`src/rtl/dram_stream_packer.sv`:
```
// rtl/dram_stream_packer.sv - packs a narrow DRAM read stream into wide memory words
// Beats append MSB-first below the valid bits; completed words are written one cycle later.
module dram_stream_packer #(
  parameter int DATA_IN_BITWIDTH  = 8,
  parameter int DATA_OUT_BITWIDTH = 163,
  parameter int MEM_DEPTH         = 1024,
  parameter int ADDR_BITWIDTH     = 10
) (
  input  logic                         clk_i,
  input  logic                         dram_pack_rst_n_i,
  input  logic                         start_i,
  input  logic [ADDR_BITWIDTH-1:0]     base_addr_i,
  input  logic [ADDR_BITWIDTH:0]       num_words_i,
  input  logic                         flush_i,
  input  logic [DATA_IN_BITWIDTH-1:0]  data_in_i,
  input  logic                         data_valid_i,
  output logic                         data_ready_o,
  output logic [DATA_OUT_BITWIDTH-1:0] mem_data_o,
  output logic [ADDR_BITWIDTH-1:0]     mem_addr_o,
  output logic                         memory_write_enable,
  output logic                         busy_o,
  output logic                         done_o
);
  localparam int ACC_W = DATA_OUT_BITWIDTH + DATA_IN_BITWIDTH - 1;
  localparam int CNT_W = $clog2(ACC_W + 1);

  typedef enum logic [1:0] {S_IDLE, S_PACK, S_FLUSH, S_DONE} state_t;

  state_t                       state_q, state_d;
  logic [ACC_W-1:0]             acc_q, acc_d;
  logic [CNT_W-1:0]             bits_q, bits_d;
  logic [ADDR_BITWIDTH:0]       words_q, words_d, num_q, num_d;
  logic [ADDR_BITWIDTH-1:0]     addr_q, addr_d, wr_addr_q, wr_addr_d;
  logic [DATA_OUT_BITWIDTH-1:0] wr_data_q, wr_data_d;
  logic                         we_q, we_d, last_q, last_d;

  logic                         accept;
  logic [CNT_W-1:0]             shamt;
  logic [CNT_W:0]               bits_sum;
  logic                         word_full;
  logic [ACC_W-1:0]             merged;
  logic [ADDR_BITWIDTH-1:0]     next_addr;

  assign data_ready_o        = (state_q == S_PACK) & ~flush_i & ~last_q;
  assign accept              = data_valid_i & data_ready_o;
  assign busy_o              = (state_q == S_PACK) | (state_q == S_FLUSH);
  assign done_o              = (state_q == S_DONE);
  assign mem_data_o          = wr_data_q;
  assign mem_addr_o          = wr_addr_q;
  assign memory_write_enable = we_q;

  // Valid bits stay MSB-aligned; bits below them are always zero, so OR-merge is safe.
  assign shamt     = CNT_W'(ACC_W - DATA_IN_BITWIDTH) - bits_q;
  assign merged    = acc_q | (ACC_W'(data_in_i) << shamt);
  assign bits_sum  = {1'b0, bits_q} + (CNT_W+1)'(DATA_IN_BITWIDTH);
  assign word_full = bits_sum >= (CNT_W+1)'(DATA_OUT_BITWIDTH);
  assign next_addr = (addr_q == ADDR_BITWIDTH'(MEM_DEPTH - 1)) ? '0 : addr_q + 1'b1;

  always_comb begin
    state_d   = state_q;
    acc_d     = acc_q;
    bits_d    = bits_q;
    words_d   = words_q;
    num_d     = num_q;
    addr_d    = addr_q;
    wr_addr_d = wr_addr_q;
    wr_data_d = wr_data_q;
    we_d      = 1'b0;
    last_d    = last_q;
    case (state_q)
      S_IDLE, S_DONE: begin
        if (start_i) begin
          addr_d  = base_addr_i;
          num_d   = num_words_i;
          acc_d   = '0;
          bits_d  = '0;
          words_d = '0;
          last_d  = 1'b0;
          state_d = (num_words_i == '0) ? S_DONE : S_PACK;
        end
      end
      S_PACK: begin
        if (last_q) begin
          state_d = S_DONE;
        end else if (flush_i) begin
          state_d = S_FLUSH;
        end else if (accept) begin
          if (word_full) begin
            we_d      = 1'b1;
            wr_data_d = merged[ACC_W-1 -: DATA_OUT_BITWIDTH];
            wr_addr_d = addr_q;
            addr_d    = next_addr;
            words_d   = words_q + 1'b1;
            last_d    = (words_q + 1'b1) == num_q;
            acc_d     = merged << DATA_OUT_BITWIDTH;
            bits_d    = CNT_W'(bits_sum - (CNT_W+1)'(DATA_OUT_BITWIDTH));
            // Carry-over past the final word is dropped.
            if ((words_q + 1'b1) == num_q) begin
              acc_d  = '0;
              bits_d = '0;
            end
          end else begin
            acc_d  = merged;
            bits_d = bits_sum[CNT_W-1:0];
          end
        end
      end
      S_FLUSH: begin
        if (bits_q != '0) begin
          we_d      = 1'b1;
          wr_data_d = acc_q[ACC_W-1 -: DATA_OUT_BITWIDTH];
          wr_addr_d = addr_q;
          addr_d    = next_addr;
          words_d   = words_q + 1'b1;
        end
        acc_d   = '0;
        bits_d  = '0;
        state_d = S_DONE;
      end
      default: state_d = S_IDLE;
    endcase
  end

  always_ff @(posedge clk_i or negedge dram_pack_rst_n_i) begin
    if (!dram_pack_rst_n_i) begin
      state_q   <= S_IDLE;
      acc_q     <= '0;
      bits_q    <= '0;
      words_q   <= '0;
      num_q     <= '0;
      addr_q    <= '0;
      wr_addr_q <= '0;
      wr_data_q <= '0;
      we_q      <= 1'b0;
      last_q    <= 1'b0;
    end else begin
      state_q   <= state_d;
      acc_q     <= acc_d;
      bits_q    <= bits_d;
      words_q   <= words_d;
      num_q     <= num_d;
      addr_q    <= addr_d;
      wr_addr_q <= wr_addr_d;
      wr_data_q <= wr_data_d;
      we_q      <= we_d;
      last_q    <= last_d;
    end
  end
endmodule

```
`config.mk`:
```
export PLATFORM = ihp-sg13g2
export DESIGN_NAME = dram_stream_packer
export DESIGN_NICKNAME = d
export VERILOG_FILES = /design/src/rtl/dram_stream_packer.sv
export SDC_FILE = /design/constraint.sdc
export NUM_CORES = 1
export LEC_CHECK = 0
export BUFFER_PORTS_ARGS = -buffer_cell sg13g2_buf_2
export CAP_MARGIN = 20
export CORE_MARGIN = 20
export CORE_UTILIZATION = 36
export DETAILED_ROUTE_END_ITERATION = 7
export SETUP_SLACK_MARGIN = 0.02
export SYNTH_ARGS = -nofsm -noshare
export SYNTH_HDL_FRONTEND = slang
export SYNTH_SLANG_ARGS = --single-unit
```
`constraint.sdc`:
```
create_clock -name clk_i -period 1.5 [get_ports clk_i]
set_input_delay 0.075 -clock clk_i [delete_from_list [all_inputs] [get_ports clk_i]]
set_output_delay 0.075 -clock clk_i [all_outputs]
set_load 0.01 [all_outputs]
```
---- Word level (Yosys, flattened, before mapping) ----
Cells that the tools add are included.
cells by class
  order comparisons ....................... 1
  bitwise gates (word level) .............. 7
  add/subtract/negate cells ............... 5
  reductions and logical operators ........ 12
  shifts and indexed selects .............. 1
  equality and inequality tests ........... 12
  mux-type cells .......................... 58
operator list
  operator               number
  $mux 170               6
  $mux 163               5
  $pmux 170 s3           1
  $pmux 163 s2           1
  $or 170x170->170       1
  $shl 8x8->170          1
  $mux 10                12
  $mux 11                6
  $mux 8                 6
  $pmux 11 s3            1
  $pmux 10 s3            1
  $pmux 8 s3             1
  $pmux 10 s2            1
  $reduce_and 6->1       2
  $add 11x1->11 const B  1
  $eq 11x11->1           1
  $logic_not 11->1       1
  $add 10x1->10 const B  1
  $eq 10x10->1 const B   1
  $mux 1                 10
  $ne 2x2->1 const B     5
  $add 8x4->9 const B    1
  $ge 9x8->1 const B     1
  $mux 2                 4
  other kinds (17)       25
storage, ports and cells
  output and inout bits ................... 177
  word-level logic and storage cells ...... 106
  register bits after elaboration ......... 387

---- Logic depth before layout (Yosys ltp) ----
Gate-level depths: netlist (run 1).
  depth in word-level cells ............... 9
  depth in mapped cells ................... 12
  gate-level depth less buffers ........... 7

---- Least setup slack after synthesis (run 1) ----
No wires, ideal clock.
  path kind ............................... flip-flop to flip-flop
  start ................................... reg bits_q[0]
  end ..................................... reg acc_q[60]
  path slack .............................. 0.021 ns
  cell stages (with the launch flop) ...... 13
  period minus slack after synthesis ...... 1.479 ns
  library setup time ...................... 0.121 ns
  data arrival time ....................... 1.358 ns
  buffers on the path ..................... 5
  data required time ...................... 1.379 ns
  path through ............................ dfrbpq_1 > buf_8 > a21o_1 > buf_4 > o21ai_1 > buf_4 > a22oi_1 > buf_4 > nor4_2 > nor2b_1 > buf_8 > a21oi_1 > nor2_1
between the ends
  word-level cells in the longest chain between the ends .. 8
ends and longest elaborated chain
  element                                              RTL line  text
  start, declared                                      31        logic [CNT_W-1:0] bits_q, bits_d;
  start signal, assigned                               139       bits_q <= bits_d;
  branches (longest 3 deep; another with $add 8x4->9)  n/a
  $mux 170 *                                           88        if (word_full) begin
  $mux 170 *                                           87        end else if (accept) begin
  $mux 170 *                                           85        end else if (flush_i) begin
  $mux 170 *                                           83        if (last_q) begin
  $pmux 170 s3 *                                       70        case (state_q)
  end signal, assigned                                 127       acc_q <= '0;
  end signal, assigned                                 138       acc_q <= acc_d;
  end, declared                                        30        logic [ACC_W-1:0] acc_q, acc_d;
Every way passes the cells marked *. The select of a mux whose other input is x is not followed.
A chain may end at the register's enable or synchronous reset.

---- Worst setup path in the final report (run 1) ----
  start ................................... reg bits_q[7]
  end ..................................... reg words_q[3]
between the ends
  word-level cells in the longest chain between the ends .. 4
ends and longest elaborated chain
  element                              RTL line  text
  $add 8x4->9                          55        assign bits_sum = {1'b0, bits_q} + (CNT_W+1)'(DATA_IN_BITWIDTH);
  $ge 9x8->1                           56        assign word_full = bits_sum >= (CNT_W+1)'(DATA_OUT_BITWIDTH);
  $ne 2x2->1 (no source line)          n/a
  $reduce_and 6->1 (no source line) *  n/a
  end signal, assigned                 140       words_q <= words_d;
  end, declared                        32        logic [ADDR_BITWIDTH:0] words_q, words_d, num_q, num_d;
Every way passes the cells marked *; elsewhere a longest branch is shown, timed or not.

==> results of run 1 <==
[cell type report]
cell class	instances	share of cell area, %
flip-flops and latches	387	41.4
multi-input cells	1075	27.5
repair buffers	790	24.0
clock buffers	65	6.43
inverters	44	0.606
clock inverters	2	0.0356
[kinds of logic after synthesis]
kind of cell | synth area share [%]
compound gates | 11.8
mux | 10.4
buf+inv | 5.69
simple gates | 12.8
flops | 58.7
xor+xnor | 0.585
[routing by layer]
metal	vias up	share of wire, %	GRT usage (%)
Metal4	0	3.5	0.450
Metal1	7459	-	-
Metal2	7124	52	20.7
Metal5	-	0	0
Metal3	368	44	13.9
[final timing paths]
| check | start | to | depth (start not counted) |
|---|---|---|---|
| max | bits_q[7] | words_q[3] | 12 |
| min | base_addr_i[4] | addr_q[4] | 3 |
| max reg2reg | bits_q[7] | words_q[3] | 12 |
| min reg2reg | mem_addr_o[6] | mem_addr_o[6] | 2 |
| max in group asynchronous | dram_pack_rst_n_i | mem_data_o[11] | 4 |
| min in group asynchronous | dram_pack_rst_n_i | acc_q[84] | 2 |
[power by group through the flow]
stage	logic, mW	clock network [mW]	registers [mW]
2_1_floorplan	3.70	0	15.9
3_3_place_gp	6.98	0	15.9
3_5_place_dp	7.07	0	16.0
4_1_cts	8.86	9.47	15.9
5_1_grt	12.0	9.86	16.0
6_report	11.4	9.43	15.9
[cells in the final DEF (no fill, tap or decap), types with 9 or more instances in the layout]
master	Yosys	routed
buf_2	68	311
nor2b_1	22	10
xnor2_1	12	12
nand2_2	4	30
a22oi_1	20	20
and2_2	0	9
nand2_1	106	80
nor3_2	4	11
dfrbpq_2	0	14
and3_1	10	9
a21o_1	13	10
a21oi_1	187	93
o21ai_1	156	156
a21oi_2	3	97
dlygate4sd3_1	0	18
buf_8	11	81
nand3_1	38	38
buf_4	26	27
a221oi_1	18	18
nor2_2	2	93
nor2_1	183	92
nand4_1	14	14
and2_1	35	26
dfrbpq_1	387	373
mux2_1	171	164
nor2b_2	4	16
inv_1	43	41
buf_1	41	274
buf_16	1	144
[sequential cells by signal (all words and copies together) (netlist names)]
name,flops
mem_data_o,163
state_q,2
words_q,11
mem_addr_o,10
memory_write_enable,1
addr_q,10
acc_q,170
bits_q,8
num_q,11
last_q,1
[worst reg2reg max path, stage by stage, from the launching register on]
cell and delay (ns):
dfrbpq_2 0.23, buf_8 0.10, and2_1 0.10, a221oi_1 0.05, buf_2 0.10, buf_2 0.09
buf_2 0.08, a221oi_1 0.15, buf_4 0.16, and2_2 0.17, buf_1 0.11, o21ai_1 0.06
a21o_1 0.12
[per-stage QoR]
step	power, mW	cell area, um^2
6_report	36.8	45800
5_1_grt	37.9	45800
4_1_cts	34.2	42900
3_5_place_dp	23.0	37100
3_3_place_gp	22.9	37100
2_1_floorplan	19.6	32300
[timing repair]
| item | in CTS | in global routing |
|---|---|---|
| endpoints found under the setup margin | 381 | 373 |
| setup buffers | 73 | 63 |
| hold buffers | 18 | 0 |
| gates resized for setup | 260 | 330 |
| hold endpoints to repair | 18 | 0 |
| pin swaps | 85 | 166 |
==> flow_summary.json, run 1 <==
{
  "swShare_pct": 23.0,
  "pin_count": 211,
  "cp-start-kind": "flop",
  "grt_pass1_vias": 15406,
  "coreArea_um2": 88200,
  "worstSetupPathType": "reg -> reg",
  "cts_max_path_buffers": 3,
  "regArea_um2": 19000,
  "clock_latency_ns": 0.29,
  "p_seq_share_pct": 43.3,
  "tightest_slew_ns": 0.456,
  "vias": 14951,
  "drt-total-wl_um": 80200,
  "synth_seq_area_share_pct": 58.7,
  "relSlewSlack_pct": 81.8,
  "start_util_pct": 36.6,
  "syn_area_per_cell_um2": 19.5,
  "required_ns": 1.67,
  "clk_pin_slew_ns": 0.03,
  "status": "finished, violations left",
  "std_cell_rows": 78,
  "vdd_drop_max_v": 0.0364,
  "period_minus_slack_ns": 1.64,
  "clock_sinks": 387,
  "clkPwrFrac_pct": 25.6,
  "yosysMostFrequentCell": "dfrbpq_1",
  "ys_types": 41,
  "antenna_left": 0,
  "vias_per_cell": 6.33,
  "num-fill-cells": 4565,
  "cp_max_fo": 5,
  "skew_ns": 0.00884,
  "grt_overflow_total": 0,
  "critPathMostFrequentCell": "buf_2",
  "rsz0062_at_grt": "true",
  "cts_buffers": 58,
  "cp_cell_sequence": "buf_8, and2_1, a221oi_1, buf_2, buf_2, buf_2, a221oi_1, buf_4, and2_2, buf_1, o21ai_1, a21o_1",
  "hold_class": "in -> reg",
  "power_density_nw_per_um2": 803,
  "slowest_stage": "dfrbpq_2",
  "grt_antenna_before_repair": 0,
  "switchingPower_mw": 8.46,
  "final_util_pct": 52.0,
  "port_buffers": 210,
  "area_growth_pct": 42.0,
  "p_int_mw": 28.3,
  "dieArea_um2": 115000,
  "synthCells": 1653,
  "num_antenna_cells": 0,
  "nWellTaps": 0,
  "grt_max_degree": 9,
  "track_usage_pct": 8.58,
  "grt_pass1_wl_um": 116000,
  "yosys.area.top_type": "dfrbpq_1",
  "max_freq_ghz": 0.611,
  "yosys_warnings": 1,
  "post_drt_wl_per_cell_um": 33.9,
  "syn-num-nets": 1687,
  "comb_power_share_pct": 31.1,
  "maxSlewViolCount": 0,
  "cts.htree.levels": 3,
  "cp.arrival_ns": 1.81,
  "preCtsSetupSlack_ns": -0.276,
  "cp_slowest_stage_delay_ns": 0.23,
  "wl_metal2_um": 42100,
  "setup_tns_ns": -12.23,
  "hold_violations": 0,
  "critPathCaptureType": "flop",
  "drt-pass1-iter-count": 5,
  "regToRegSetupSlack_ns": -0.14,
  "wl_metal3_um": 35300,
  "ys_ff_latch": 387,
  "drv_fanout": 0,
  "fin_hold_ws_ns": 0.0504,
  "dp.final_hpwl_um": 60000,
  "cts_tree": "done",
  "synth_flop_cell": "dfrbpq_1",
  "route.detailed.drc": 0,
  "fin_cells": 2363,
  "synth_top_area_share_pct": 58.7,
  "maxCapViolations": 0,
  "chipWidth_um": 339,
  "leakagePower_nw": 3110,
  "syn_area_um2": 32300,
  "yosys-top-cells-area": "dfrbpq_1 (59%), mux2_1 (9.6%), a21oi_1 (5.3%)",
  "period_share_pct": 109,
  "fin_nets": 2390,
  "path_buf_inv": 6,
  "synth_common_cells": "dfrbpq_1 (387), a21oi_1 (187), nor2_1 (183)",
  "wl_metal4_um": 2830,
  "violations": "setup timing",
  "multi_input_area_um2": 12600,
  "drive_above_1_share_pct": 36.6,
  "critPathTopFamily": "buffers and inverters",
  "dp.cells": 2163,
  "drtIter0Drc": 775,
  "chipHeight_um": 339,
  "layout_setup_ws_ns": -0.137,
  "root_buffer": "buf_16",
  "gp_congestion": 0.570,
  "setup_viol": 323
}
Note: power is estimated with default switching activity, not from simulation.
==> run 2, diff against run 1 <==
--- a/config.mk
+++ b/config.mk
@@ -9,6 +9,7 @@
 export CAP_MARGIN = 20
 export CORE_MARGIN = 20
 export CORE_UTILIZATION = 36
+export CTS_BUF_LIST = sg13g2_buf_4
 export DETAILED_ROUTE_END_ITERATION = 7
 export SETUP_SLACK_MARGIN = 0.02
 export SYNTH_ARGS = -nofsm -noshare
==> run 2 against run 1 <==
  * Sequential share of layout area grew 1.8 points
  * Highest routed layer is now Metal5
  * Critical path type unchanged
  * Largest power group unchanged
  * Clock skew grew 0.016 ns
  * The run ends with fanout limit, setup timing unresolved
  * Critical endpoint is now addr_q[4]
  * Utilization decreased by 2.2 points
  * First-iteration DRC count grew 11%
==> flow_summary.json, run 2 (same netlist as run 1, synthesis figures left out) <==
{
  "post_drt_wl_per_cell_um": 32.9,
  "holdPathStages": 7,
  "drive_above_1_share_pct": 35.5,
  "cts_max_path_buffers": 3,
  "cp_slowest_stage_delay_ns": 0.23,
  "regArea_um2": 19000,
  "leakagePower_nw": 3140,
  "max_freq_ghz": 0.627,
  "skew_ns": 0.0245,
  "clk_pin_slew_ns": 0.05,
  "top_register": "acc_q",
  "rsz0062_at_grt": "true",
  "cts_tree": "done",
  "reg2reg_from": "bits_q[7]",
  "num-fill-cells": 4773,
  "maxSlewViolCount": 0,
  "port_buffers": 210,
  "dp.final_hpwl_um": 60000,
  "nWellTaps": 0,
  "final_common_cell": "dfrbpq_1",
  "vias": 15210,
  "grt_pass1_vias": 15589,
  "route.detailed.drc": 0,
  "chipHeight_um": 339,
  "largest_reg_flops": 170,
  "worstSetupPathDepth": 12,
  "period_share_pct": 106,
  "vias_per_cell": 6.22,
  "period_minus_slack_ns": 1.59,
  "num_antenna_cells": 0,
  "critPathLaunch": "bits_q[7]",
  "cp-start-kind": "flop",
  "power_mw": 31.6,
  "violations": "fanout limit, setup timing",
  "regToRegSetupSlack_ns": -0.09,
  "critPathTopFamily": "buffers and inverters",
  "cts_buffers": 86,
  "pin_count": 211,
  "std_cell_rows": 78,
  "cp_max_fo": 8,
  "multi_input_area_um2": 12400,
  "cp_cell_sequence": "buf_8, and2_1, a221oi_1, buf_2, buf_2, buf_2, a221oi_1, buf_2, and2_2, buf_8, o21ai_1, a22oi_1",
  "setup_viol": 129,
  "reg2reg_depth": 12,
  "preCtsSetupSlack_ns": -0.276,
  "layout_setup_ws_ns": -0.0943,
  "root_buffer": "buf_4",
  "gp_congestion": 0.570,
  "clock_sinks": 387,
  "required_ns": 1.84,
  "drt-total-wl_um": 80500,
  "hold_violations": 0,
  "grt_overflow_total": 0,
  "critPathMostFrequentCell": "buf_2",
  "coreArea_um2": 88200,
  "path_buf_inv": 6,
  "slowest_stage": "dfrbpq_2",
  "antenna_left": 0,
  "vdd_drop_max_v": 0.0160,
  "power_density_nw_per_um2": 720,
  "grt_pass1_wl_um": 117000,
  "grt_antenna_before_repair": 0,
  "drt-pass1-iter-count": 4,
  "dieArea_um2": 115000,
  "fin_nets": 2430,
  "cts.htree.levels": 4,
  "layout_common_cells": "dfrbpq_1 (373), buf_2 (321), buf_1 (284)",
  "r2r_end": "addr_q[4]",
  "worstSetupPathType": "reg -> reg",
  "start_util_pct": 36.6,
  "critPathCaptureType": "flop",
  "clock_latency_ns": 0.48,
  "status": "finished, violations left",
  "maxCapViolations": 0,
  "drv_fanout": 1,
  "relSlewSlack_pct": 82.8,
  "grt_max_degree": 17,
  "drtIter0Drc": 860,
  "crit_path_end": "addr_q[4]",
  "track_usage_pct": 8.69,
  "area_growth_pct": 36.0,
  "tightest_slew_ns": 0.432,
  "cp.arrival_ns": 1.93,
  "hold_class": "in -> reg",
  "chipWidth_um": 339
}
[run 2: cell count changes in the layout (fill, tap and decap cells not counted), moves of 10 or more]
cell / delta
a21oi_1: +31
buf_2: +10
buf_16: -82
buf_1: +10
buf_4: +97
inv_1: +29
a21oi_2: -31
[run 2: power breakdown]
part	switching, mW	internal, mW
Sequential	0.484	15.4
Clock	2.67	2.47
Combinational	4.70	5.92
[run 2: worst reg2reg max path, delay by kind of cell (launching register included)]
| kind | cells | stage delay (ns) |
|---|---|---|
| buffers and inverters | 6 | 0.62 |
| and+or+nand+nor | 2 | 0.26 |
| DFF | 1 | 0.23 |
| AOI/OAI and AO/OA | 4 | 0.35 |
[run 2: per-stage QoR]
step / util [%] / area, um^2 / instances / setup TNS (ns) / hold slack, ns
final: 49.8 / 43900 / 2447 / -3.24 / 0.131
after global routing: 49.8 / 43900 / 2447 / -31.78 / 0.0971
after CTS: 46.9 / 41400 / 2400 / -0.400 / 0.000820
after detailed placement: 42.1 / 37100 / 2163 / -38.42 / 0.273
after global placement: 42.1 / 37100 / 2162 / -25.57 / 0.270
after floorplan: - / 32300 / 1653 / 0 / 0.172
[run 2: per-layer routing]
layer | up-vias | GRT usage, % | wire length [um]
Metal3 | 436 | 14.1 | 35500
Metal4 | 8 | 0.359 | 3180
Metal2 | 7181 | 21.0 | 41800
Metal5 | - | 0 | 51
Metal1 | 7585 | - | -
[run 2: timing repair]
action,in CTS,in global routing
setup buffers,77,57
pin swaps,95,157
gates resized for setup,228,296
endpoints found under the setup margin,381,373
hold buffers,24,1
hold endpoints to repair,23,6
[run 2: worst min path at each step]
stage,start,to,slack [ns]
floorplan,dram_pack_rst_n_i,acc_q[0],0.17
CTS,dram_pack_rst_n_i,acc_q[84],0.0008
finish,data_in_i[0],acc_q[160],0.13
global placement,acc_q[95],acc_q[95],0.27
global route,data_in_i[0],acc_q[112],0.1
detailed placement,acc_q[157],acc_q[157],0.27
[run 2: layout make-up]
type,instances,area share (%)
clock buffers,97,3.21
inverters,44,0.636
flip-flops and latches,387,43.2
repair buffers,802,24.0
clock inverters,42,0.591
multi-input cells,1075,28.3
==> run 3, diff against run 2 <==
--- a/config.mk
+++ b/config.mk
@@ -11,6 +11,7 @@
 export CORE_UTILIZATION = 36
 export CTS_BUF_LIST = sg13g2_buf_4
 export DETAILED_ROUTE_END_ITERATION = 7
+export RECOVER_POWER = 25
 export SETUP_SLACK_MARGIN = 0.02
 export SYNTH_ARGS = -nofsm -noshare
 export SYNTH_HDL_FRONTEND = slang
==> run 3 against run 2 <==
  * The flow still finishes with violations (fanout limit, setup timing)
  * Die area did not move
  * Via count barely moved
  * Final cell count did not move
  * Clock power barely moved
  * Sequential power barely moved
  * Combinational power barely moved
  * Clock skew rose by 0.0045 ns
  * Power barely moved
  * Critical path type unchanged
  * Largest power group unchanged
==> flow_summary.json, run 3 (same netlist as run 1, synthesis figures left out) <==
{
  "status": "finished, violations left",
  "violations": "fanout limit, setup timing",
  "power_density_nw_per_um2": 721,
  "track_usage_pct": 8.69,
  "chipWidth_um": 339,
  "clock_sinks": 387,
  "critPathMostFrequentCell": "buf_2",
  "fin_nets": 2430,
  "cts_max_path_buffers": 3,
  "drive_above_1_share_pct": 35.0,
  "setup_viol": 122,
  "hold_violations": 0,
  "vias_per_cell": 6.21,
  "preCtsSetupSlack_ns": -0.276,
  "cts_buffers": 86,
  "fin_hold_ws_ns": 0.133,
  "cp_cell_sequence": "buf_8, and2_1, a221oi_1, buf_2, buf_2, buf_2, a221oi_1, buf_2, and2_2, buf_8, o21ai_1, a22oi_1",
  "std_cell_rows": 78,
  "critPathCaptureType": "flop",
  "vdd_drop_max_v": 0.0160,
  "skew_ns": 0.0290,
  "post_drt_wl_per_cell_um": 32.9,
  "grt_max_degree": 17,
  "layout_common_cells": "dfrbpq_1 (373), buf_2 (314), buf_1 (296)",
  "cp-start-kind": "flop",
  "period_share_pct": 106,
  "drt-pass1-iter-count": 5,
  "maxSlewViolCount": 0,
  "grt_pass1_vias": 15589,
  "cp_max_fo": 8,
  "power_mw": 31.6,
  "clock_latency_ns": 0.49,
  "antenna_left": 0,
  "layout_setup_ws_ns": -0.0916,
  "hold_class": "in -> reg",
  "nWellTaps": 0,
  "hp-start": "data_in_i[0]",
  "leakagePower_nw": 3140,
  "wl_metal2_um": 41500,
  "cts_tree": "done",
  "worstSetupPathType": "reg -> reg",
  "start_util_pct": 36.6,
  "reg2reg_from": "bits_q[7]",
  "reg2reg_depth": 12,
  "chipHeight_um": 339,
  "period_minus_slack_ns": 1.59,
  "root_buffer": "buf_4",
  "final_util_pct": 49.7,
  "pin_count": 211,
  "wl_metal3_um": 35500,
  "regToRegSetupSlack_ns": -0.09,
  "top_register": "acc_q",
  "grt_antenna_before_repair": 0,
  "slowest_stage": "dfrbpq_2",
  "final_common_cell": "dfrbpq_1",
  "vias": 15203,
  "dieArea_um2": 115000,
  "gp_congestion": 0.570,
  "required_ns": 1.84,
  "maxCapViolations": 0,
  "relSlewSlack_pct": 82.8,
  "dp.final_hpwl_um": 60000,
  "drt-total-wl_um": 80500,
  "tightest_slew_ns": 0.432,
  "num-fill-cells": 4783,
  "grt_pass1_wl_um": 117000,
  "holdPathStages": 7,
  "grt_overflow_total": 0,
  "num_antenna_cells": 0,
  "max_freq_ghz": 0.628,
  "area_growth_pct": 35.8,
  "coreArea_um2": 88200,
  "largest_reg_flops": 170,
  "cp_slowest_stage_delay_ns": 0.22,
  "worstHoldEndpoint": "acc_q[160]",
  "cp.arrival_ns": 1.93,
  "route.detailed.drc": 0,
  "drv_fanout": 1,
  "wl_metal4_um": 3400,
  "rsz0062_at_grt": "true",
  "clk_pin_slew_ns": 0.05,
  "port_buffers": 210,
  "r2r_end": "addr_q[4]",
  "drtIter0Drc": 846,
  "cts.htree.levels": 4
}
-- run 3: worst max-delay path, delay by kind of cell, from the launching register on --
family | cells | cell delay, ns
DFF | 1 | 0.22
AOI/OAI and AO/OA | 4 | 0.35
and+or+nand+nor | 2 | 0.27
buffers and inverters | 6 | 0.61
-- run 3: cell type report --
class / instances / area, um^2 / share of cell area, %
Clock inverter: 42 / 259 / 0.592
Sequential cell: 387 / 19000 / 43.3
Inverter: 44 / 279 / 0.637
Timing Repair Buffer: 802 / 10500 / 23.9
Multi-Input combinational cell: 1075 / 12400 / 28.4
Clock buffer: 97 / 1410 / 3.21
-- run 3: how the worst max path moves through the flow --
stage	from	endpoint	slack (ns)	depth (start not counted)
2_1_floorplan	bits_q[0]	acc_q[60]	0.02	12
3_3_place_gp	bits_q[2]	acc_q[121]	-0.23	9
3_5_place_dp	bits_q[2]	acc_q[122]	-0.28	9
4_1_cts	bits_q[2]	mem_data_o[84]	-0.03	10
5_1_grt	bits_q[7]	addr_q[4]	-0.18	12
6_report	bits_q[7]	addr_q[4]	-0.09	12
-- run 3: stage by stage --
stage / TNS (ns) / instances / cell area, um^2
finish: -3.52 / 2447 / 43800
global route: -31.78 / 2447 / 43800
CTS: -0.400 / 2400 / 41400
detailed placement: -38.42 / 2163 / 37100
global placement: -25.57 / 2162 / 37100
floorplan: 0 / 1653 / 32300
-- run 3: layer usage --
| metal | track usage (%) | part of all wire, % | vias to the layer above |
|---|---|---|---|
| Metal5 | 0 | 0.061 | - |
| Metal4 | 0.359 | 4.2 | 8 |
| Metal3 | 14.1 | 44 | 468 |
| Metal2 | 21.0 | 52 | 7140 |
| Metal1 | - | - | 7587 |
-- run 3: power breakdown --
group          switching [mW]  total, mW  internal [mW]
Clock                    2.66       5.14           2.47
Combinational            4.69       10.6           5.91
Sequential              0.480       15.9           15.4
Total                    7.84       31.6           23.8
-- run 3: timing repair --
item / CTS / global route
setup endpoints to repair: 381 / 373
pin swaps: 95 / 157
hold buffers: 24 / 1
endpoints found under the hold margin: 23 / 6
setup buffers: 77 / 57
resized for setup: 228 / 296
